===== src/rtl/z80_bus_tracer.sv =====
// Passive Z80 bus-cycle tracer: synchronises the bus pins, records one {type, addr, data}
// record per non-refresh cycle into a FWFT FIFO. Optional address window via ZTRACE_WINDOW_EN.
module z80_bus_tracer #(
    parameter int unsigned ADDR_W      = 16,
    parameter int unsigned DATA_W      = 8,
    parameter int unsigned DEPTH       = 16,
    parameter int unsigned SYNC_STAGES = 2,
    parameter int unsigned OVF_W       = 8
) (
    input  logic                         CLK,
    input  logic                         RESET_B,
    input  logic                         en,
    input  logic                         clr,
    input  logic [ADDR_W-1:0]            A,
    input  logic [DATA_W-1:0]            D,
    input  logic                         MREQ_B,
    input  logic                         IOREQ_B,
    input  logic                         RD_B,
    input  logic                         WR_B,
    input  logic                         M1_B,
    input  logic                         RFSH_B,
`ifdef ZTRACE_WINDOW_EN
    input  logic [ADDR_W-1:0]            win_lo,
    input  logic [ADDR_W-1:0]            win_hi,
`endif
    output logic                         rec_valid,
    input  logic                         rec_ready,
    output logic [2:0]                   rec_type,
    output logic [ADDR_W-1:0]            rec_addr,
    output logic [DATA_W-1:0]            rec_data,
    output logic [$clog2(DEPTH+1)-1:0]   level,
    output logic [OVF_W-1:0]             ovf_cnt,
    output logic                         ovf
);

    localparam int unsigned LVL_W  = $clog2(DEPTH + 1);
    localparam int unsigned PTR_W  = $clog2(DEPTH);
    localparam int unsigned TYPE_W = 3;
    localparam int unsigned REC_W  = TYPE_W + ADDR_W + DATA_W;
    localparam int unsigned BUS_W  = ADDR_W + DATA_W + 6;
    localparam logic [BUS_W-1:0] SYNC_RST = {{(ADDR_W + DATA_W){1'b0}}, 6'b111111};

    typedef enum logic [1:0] {ST_IDLE, ST_ACTIVE, ST_COMMIT, ST_WAIT} state_e;

    logic [BUS_W-1:0]  sync_q [SYNC_STAGES];
    logic [BUS_W-1:0]  sync_d [SYNC_STAGES];
    logic [ADDR_W-1:0] s_a;
    logic [DATA_W-1:0] s_d;
    logic              s_mreq_b, s_ioreq_b, s_rd_b, s_wr_b, s_m1_b, s_rfsh_b;
    logic              req, strobe, keep;
    logic [TYPE_W-1:0] cyc_type;

    state_e            state_q, state_d;
    logic [ADDR_W-1:0] addr_q, addr_d;
    logic [TYPE_W-1:0] type_q, type_d;
    logic [DATA_W-1:0] data_q, data_d;
    logic              push_q, push_d;

    logic [REC_W-1:0]  mem_q [DEPTH];
    logic [REC_W-1:0]  mem_d [DEPTH];
    logic [PTR_W-1:0]  wr_ptr_q, wr_ptr_d, rd_ptr_q, rd_ptr_d;
    logic [LVL_W-1:0]  level_q, level_d;
    logic [OVF_W-1:0]  ovf_cnt_q, ovf_cnt_d;
    logic              ovf_q, ovf_d;
    logic              rec_valid_q, rec_valid_d;
    logic [REC_W-1:0]  head_q, head_d;
    logic [REC_W-1:0]  push_rec;
    logic              pop, full, wr_en, lost;

    // Synchroniser chain; every bus pin travels together so a sample is self-consistent.
    always_comb begin
        sync_d[0] = {A, D, MREQ_B, IOREQ_B, RD_B, WR_B, M1_B, RFSH_B};
        for (int unsigned i = 1; i < SYNC_STAGES; i++) begin
            sync_d[i] = sync_q[i-1];
        end
    end

    assign {s_a, s_d, s_mreq_b, s_ioreq_b, s_rd_b, s_wr_b, s_m1_b, s_rfsh_b} = sync_q[SYNC_STAGES-1];

    assign req    = (!s_mreq_b && s_rfsh_b) || !s_ioreq_b;
    assign strobe = !s_rd_b || !s_wr_b || (!s_m1_b && !s_ioreq_b);

    always_comb begin
        cyc_type = 3'd1;
        if (!s_m1_b && !s_ioreq_b)                 cyc_type = 3'd5;
        else if (!s_m1_b && !s_mreq_b && !s_rd_b)  cyc_type = 3'd0;
        else if (!s_mreq_b && !s_rd_b)             cyc_type = 3'd1;
        else if (!s_mreq_b && !s_wr_b)             cyc_type = 3'd2;
        else if (!s_ioreq_b && !s_rd_b)            cyc_type = 3'd3;
        else if (!s_ioreq_b && !s_wr_b)            cyc_type = 3'd4;
    end

`ifdef ZTRACE_WINDOW_EN
    // Memory cycles outside the inclusive window are dropped; an inverted window drops them all.
    assign keep = (type_q > 3'd2) || ((addr_q >= win_lo) && (addr_q <= win_hi));
`else
    assign keep = 1'b1;
`endif

    always_comb begin
        state_d = state_q;
        addr_d  = addr_q;
        type_d  = type_q;
        data_d  = data_q;
        push_d  = 1'b0;
        case (state_q)
            ST_IDLE: begin
                if (en && req && strobe) begin
                    addr_d  = s_a;
                    type_d  = cyc_type;
                    data_d  = s_d;
                    state_d = ST_ACTIVE;
                end
            end
            ST_ACTIVE: begin
                if (strobe) data_d  = s_d;
                else        state_d = ST_COMMIT;
            end
            ST_COMMIT: begin
                push_d  = keep;
                state_d = ST_WAIT;
            end
            ST_WAIT: begin
                if (!req) state_d = ST_IDLE;
            end
            default: state_d = ST_IDLE;
        endcase
        if (clr) begin
            state_d = ST_WAIT;
            push_d  = 1'b0;
        end
    end

    // FIFO: push_q is the registered commit, so the full check sees the same cycle's pop.
    always_comb begin
        pop         = rec_valid_q && rec_ready;
        full        = (level_q == LVL_W'(DEPTH));
        wr_en       = push_q && (!full || pop);
        lost        = push_q && full && !pop;
        push_rec    = {type_q, addr_q, data_q};
        mem_d       = mem_q;
        wr_ptr_d    = wr_ptr_q;
        rd_ptr_d    = rd_ptr_q;
        level_d     = level_q;
        ovf_cnt_d   = ovf_cnt_q;
        ovf_d       = ovf_q;
        if (wr_en) begin
            mem_d[wr_ptr_q] = push_rec;
            wr_ptr_d        = wr_ptr_q + PTR_W'(1);
        end
        if (pop) rd_ptr_d = rd_ptr_q + PTR_W'(1);
        if (wr_en && !pop)      level_d = level_q + LVL_W'(1);
        else if (!wr_en && pop) level_d = level_q - LVL_W'(1);
        if (lost) begin
            ovf_d = 1'b1;
            if (ovf_cnt_q != '1) ovf_cnt_d = ovf_cnt_q + OVF_W'(1);
        end
        if (wr_en && (level_q == LVL_W'(pop))) head_d = push_rec;
        else                                   head_d = mem_q[rd_ptr_d];
        rec_valid_d = (level_d != '0);
        if (clr) begin
            wr_ptr_d    = '0;
            rd_ptr_d    = '0;
            level_d     = '0;
            ovf_cnt_d   = '0;
            ovf_d       = 1'b0;
            head_d      = '0;
            rec_valid_d = 1'b0;
        end
    end

    always_ff @(posedge CLK or negedge RESET_B) begin
        if (!RESET_B) begin
            for (int unsigned i = 0; i < SYNC_STAGES; i++) sync_q[i] <= SYNC_RST;
            for (int unsigned i = 0; i < DEPTH; i++)       mem_q[i]  <= '0;
            state_q     <= ST_IDLE;
            addr_q      <= '0;
            type_q      <= '0;
            data_q      <= '0;
            push_q      <= 1'b0;
            wr_ptr_q    <= '0;
            rd_ptr_q    <= '0;
            level_q     <= '0;
            ovf_cnt_q   <= '0;
            ovf_q       <= 1'b0;
            rec_valid_q <= 1'b0;
            head_q      <= '0;
        end else begin
            sync_q      <= sync_d;
            mem_q       <= mem_d;
            state_q     <= state_d;
            addr_q      <= addr_d;
            type_q      <= type_d;
            data_q      <= data_d;
            push_q      <= push_d;
            wr_ptr_q    <= wr_ptr_d;
            rd_ptr_q    <= rd_ptr_d;
            level_q     <= level_d;
            ovf_cnt_q   <= ovf_cnt_d;
            ovf_q       <= ovf_d;
            rec_valid_q <= rec_valid_d;
            head_q      <= head_d;
        end
    end

    assign rec_valid                      = rec_valid_q;
    assign {rec_type, rec_addr, rec_data} = head_q;
    assign level                          = level_q;
    assign ovf_cnt                        = ovf_cnt_q;
    assign ovf                            = ovf_q;

endmodule


===== config.mk =====
export PLATFORM = asap7
export DESIGN_NAME = z80_bus_tracer
export DESIGN_NICKNAME = d
export VERILOG_FILES = /design/src/rtl/z80_bus_tracer.sv
export SDC_FILE = /design/constraint.sdc
export NUM_CORES = 1
export LEC_CHECK = 0
export BUFFER_PORTS_ARGS = -buffer_cell BUFx2_ASAP7_75t_R
export CORE_MARGIN = 2.5
export CORE_UTILIZATION = 60
export CORNER = BC
export CTS_CLUSTER_DIAMETER = 5
export DETAILED_ROUTE_END_ITERATION = 6
export PLACE_DENSITY = 0.79
export SYNTH_ARGS = -nofsm -noshare
export SYNTH_HDL_FRONTEND = slang
export SYNTH_SLANG_ARGS = --single-unit
export TNS_END_PERCENT = 100

===== constraint.sdc =====
# times in ps, capacitances in fF
create_clock -name CLK -period 290 [get_ports CLK]
set_clock_uncertainty 5 [all_clocks]
set_input_delay 29 -clock CLK [delete_from_list [all_inputs] [get_ports CLK]]
set_output_delay 29 -clock CLK [all_outputs]
set_load 2 [all_outputs]

Word level (Yosys, flattened, before mapping):

Index checks and enable logic that the tools add are counted.

* add/sub/neg operators: 5
* magnitude comparators: 3
* eq/ne operators: 11
* mux-type cells: 37
* bitwise logic cells: 2
* reductions and logical operators: 40

Operator list (number)
* bitwise mux 432 bit: 1
* two-way mux 27 bit: 5
* binary-select mux 27 bit (select 4 bit): 1
* demux 27 bit (select 4 bit): 1
* two-way mux 8 bit: 5
* logical AND 1 bit: 18
* two-way mux 3 bit: 6
* two-way mux 4 bit: 4
* case mux 8 bit (2 select lines): 1
* two-way mux 5 bit: 3
* greater-or-equal comparator 5 bit, second input constant: 2
* NOT 4 -> 5 bit: 2
* != test 3 bit, second input constant: 3
* adder 4 x 1 -> 4 bit, second input constant: 2
* adder 8 x 1 -> 8 bit, second input constant: 1
* zero test 1 bit: 8
* two-way mux 2 bit: 4
* != test 8 bit, second input constant: 1
* case mux 2 bit (4 select lines): 1
* nonzero test 2 bit: 4
* AND reduction 3 bit: 2
* adder 5 x 1 -> 5 bit, second input constant: 1
* == test 5 x 1 -> 1 bit: 1
* == test 5 bit, second input constant: 1
* other kinds (10): 20

* flip-flop bits (word level): 572
* input bits: 35
* logic and storage cells: 128

Logic depth before layout (Yosys ltp):

* depth in word-level cells: 10
* mapped depth: 11

Least setup slack after synthesis:

Ideal clock, no wire load.

* path kind: flip-flop to flip-flop
* from: register rec_valid_q, in the netlist rec_valid
* to: register head_q[11]
* data arrival time: 242.4 ps
* data required time: 270.2 ps
* path slack: 27.8 ps
* cell stages (with the launch flop): 11
* buffers on the path: 3
* period minus slack after synthesis: 262.2 ps
* cell sequence: DFFASRHQNx1 -> INVx3 -> AND3x1 -> BUFx3 -> XNOR2x2 -> BUFx4f -> BUFx2 -> AO21x1 -> OAI22x1 -> OA211x2 -> OA211x2

* word-level cells in the longest chain between the ends: 8
* elaborated cells on any way between the ends: 12

Ends and longest elaborated chain
* from (decl): line 65 `logic rec_valid_q, rec_valid_d;`
* from (signal assigned): line 201 `rec_valid_q <= rec_valid_d;`
* logical AND 1 bit (*): line 136 `pop = rec_valid_q && rec_ready;`
* two-way mux 4 bit: line 151 `if (pop) rd_ptr_d = rd_ptr_q + PTR_W'(1);`
* NOT 4 -> 5 bit (not written as such): line 159 `else head_d = mem_q[rd_ptr_d];`
* binary-select mux 27 bit (select 4 bit): line 159
* two-way mux 27 bit (not written as such) (2 in a row): line 159
* two-way mux 27 bit (*): line 158 `if (wr_en && (level_q == LVL_W'(pop))) head_d = push_rec;`
* two-way mux 27 bit (*): line 161 `if (clr) begin`
* net head_d[11]: line 66 `logic [REC_W-1:0] head_q, head_d;`
* to (signal assigned): line 187 `head_q <= '0;`
* to (signal assigned): line 202 `head_q <= head_d;`
* to (decl): line 66

Mark *: on every way through the listed nets, which the timed path passes. The rest lies on a longest branch. The select of a mux whose other input is x is not followed.
A chain may end at the register's enable or synchronous reset.

Worst setup path after layout:

* from: register level_q[0], in the netlist level[0]
* to: register mem_q[422] (netlist name)

* word-level cells in the longest chain between the ends: 4

Ends and longest elaborated chain
* from (decl): line 62 `logic [LVL_W-1:0] level_q, level_d;`
* from (signal assigned): line 198 `level_q <= level_d;`
* == test 5 bit: line 137 `full = (level_q == LVL_W'(DEPTH));`
* zero test 1 bit: line 138 `wr_en = push_q && (!full || pop);`
* logical OR 1 bit: line 138
* logical AND 1 bit: line 138
* to (signal assigned): line 190 `mem_q <= mem_d;`
* to (decl): line 59 `logic [REC_W-1:0] mem_q [DEPTH];`

No other way between the ends.

==> flow_summary.yaml <==
clocking:
  clockRootBuffer: "BUFx8"
  clock_sinks: 572
  htreeDepth: 3
  cts_tree: "built"
  clkLatencyLatePin_ps: 77
  path_clk_slew_ps: 10
  numCtsBuffers: 82
  cts_buffer_depth: 3
sta:
  setup_viol_count_final: 38
  drv_slew: 0
  layout_setup_ws_ps: -8.48
  fin_crit_ps: 298
  worst_pin_slew_ps: 189
  fin_hold_ws_ps: 6.00
  relSlewSlack: 0.408
  timing.fmax_mhz: 3350
  period_share: 1.03
  grt_setup_unrepaired: "yes"
  final-hold-violation-count: 0
flow_run:
  cap_violations: 0
worst_setup_path:
  endpoint_kind: "register"
  cp.buffers_inverters: 1
  arrival_ps: 351
  crit_family: "simple AND/OR/NAND/NOR gates"
  crit_slowest_cell: "DFFASRHQNx1"
  cp_max_fo: 50
  criticalPathCategory: "reg2reg"
  critPathRequiredTime_ps: 342
  startpoint_type: "register"
  cp_slowest_stage_delay_ps: 43
  path_cells: "AND4x1 > OA211x2 > NOR2x1 > AND3x2 > BUFx6f > AND3x1 > AOI21x1"
yosys:
  syn_area_um2: 423
  synth_common_cells: "DFFASRHQNx1, AOI21x1, AND2x2, AND3x1, BUFx2"
  ys_ff_latch: 572
  synth_cells: 2652
  synthFlopType: "DFFASRHQNx1"
  synth.largest_area_cell: "DFFASRHQNx1"
  ys_types: 31
  synth.most_common_cell: "DFFASRHQNx1"
  ys_warn_count: 1
  syn_area_per_cell_um2: 0.160
  synth_top_area_frac: 0.512
  ys_seq_area_frac: 0.512
  async_reset_ff_frac: 1.00
  synthTopCellsByArea: "DFFASRHQNx1, AOI21x1, AND2x2"
place:
  gp_congestion: 0.590
  preCtsSetupSlack_ps: 12.0
  io_buffers: 76
  dp.final_hpwl_um: 7020
routing:
  ant_nets: 0
  drt_wl_total_um: 11200
  vias: 30757
  wl_per_cell_um: 3.00
  first_pass_iters: 4
  drt-initial-drc-count: 844
  drc_errors: 0
  via_per_inst: 8.25
global_route:
  grt_pass1_wl_um: 16700
  grt_util_all_layers: 0.132
  grt_pass1_vias: 27794
  grt_max_degree: 59
  overflow: 0
power:
  p_per_area_mw_per_mm2: 19100
  power_frac_seq: 0.328
  combPwrFrac: 0.204
  ir_drop_mv: 10.7
  clkPwrFrac: 0.468
  switchingPower_mw: 3.12
  p_int_mw: 6.54
  power_switching_share: 0.323
  p_leak_nw: 303
floorplan:
  dieArea_um2: 996
  dieWidth_um: 31.6
  core_um2: 694
  ios: 77
  num_rows: 97
  die_h_um: 31.6
  start_util: 0.610
run_status:
  status: "finished, violations left"
  failed_checks: "negative setup slack"
hold_path:
  hp-class: "in2reg"
cells_and_area:
  drive_above_1_share: 0.304
  syn2layout_area_growth_pct: 19.5
  nFillCells: 3081
  finalNetCount: 3456
  diodes: 0
[power by group through the flow]
stage               sequential, mW  combinational [mW]  clock (mW)
floorplan                     2.94                1.65           0
global placement              3.21                1.86           0
detailed placement            3.21                1.87           0
CTS                           3.16                1.93        4.51
global route                  3.17                2.03        4.62
finish                        3.17                1.97        4.52
[worst register-to-register path, stage delays in order (launching register included)]
cell,delay [ps]
DFFASRHQNx1,43
AND4x1,29
OA211x2,31
NOR2x1,26
AND3x2,36
BUFx6f,29
AND3x1,68
AOI21x1,10
[registers in the layout (all words and copies together) (netlist names)]
signal,cells
s_mreq_b,1
ovf_cnt,8
push_q,1
s_a,16
s_wr_b,1
s_d,8
state_q,2
s_ioreq_b,1
data_q,8
addr_q,16
s_rd_b,1
wr_ptr_q,4
ovf,1
mem_q,432
sync_d,30
rd_ptr_q,4
rec_valid,1
head_q,27
type_q,3
s_m1_b,1
level,5
s_rfsh_b,1
[path summary, 6_finish.rpt]
path                       cells after the start          to  slack (ps)       start
setup / recovery                               7  mem_q[422]          -8    level[0]
hold / removal                                 6   sync_d[4]           6     IOREQ_B
setup reg to reg                               7  mem_q[422]          -8    level[0]
hold reg to reg                                1     s_a[10]          22  sync_d[24]
max in group asynchronous                      5  mem_q[139]         190     RESET_B
min in group asynchronous                      5  sync_d[19]          11     RESET_B
[cells by family after synthesis]
group / count (synthesis) / share of synthesized area
other: 1 / 0.000103
AND/OR/NAND/NOR: 782 / 0.162
XOR/XNOR: 14 / 0.00530
AO/OA/AOI/OAI: 913 / 0.261
flip-flops: 572 / 0.512
buffers and inverters: 370 / 0.0591
[repair_timing]
action | CTS | global route
hold buffers | 176 | 0
setup endpoints to repair | 0 | 42
setup buffers | 0 | 5
hold endpoints to repair | 89 | 0
gates resized for setup | 0 | 4
[through the flow]
step	area [um^2]	util	total power, mW	instances	setup TNS, ps
3_5_place_dp	457	0.658	5.08	3399	0
2_1_floorplan	448	-	4.59	3223	0
4_1_cts	505	0.727	9.60	3722	0
3_3_place_gp	457	0.658	5.06	3399	0
6_report	506	0.728	9.66	3727	-117
5_1_grt	506	0.728	9.83	3727	-39.2
[final cells by class]
class / instances / area, um^2 / area share
clock buffers: 105 / 29.2 / 0.0578
clock inverters: 42 / 5.80 / 0.0115
inverters: 91 / 4.04 / 0.00799
multi-input cells: 1709 / 182 / 0.360
flip-flops and latches: 572 / 217 / 0.429
well taps: 243 / 7.09 / 0.0140
tie cells: 572 / 25.0 / 0.0495
repair buffers: 393 / 35.8 / 0.0707
[layout by cell type (no fill, tap or decap), types with 49 or more instances in the layout]
cell type,Yosys,final
OA21x2,139,139
BUFx6f,0,49
AND2x2,290,289
BUFx2,248,257
AOI21x1,484,484
NAND2x1,132,130
AOI211x1,108,108
INVx1,88,88
BUFx16f,0,76
AND3x1,276,274
TIEHIx1,1,572
OA211x2,60,60
BUFx3,25,86
DFFASRHQNx1,572,572
AO21x1,64,64
[routing by layer]
metal  share of wire  global-route usage  wire, um
M2              0.28               0.289      3150
M3              0.53               0.289      5870
M4              0.16              0.0365      1800
M5             0.031              0.0269       341
M6           0.00090                   0        10
M7                 0                   0         0
No activity file was read; power rests on OpenSTA's default activity.
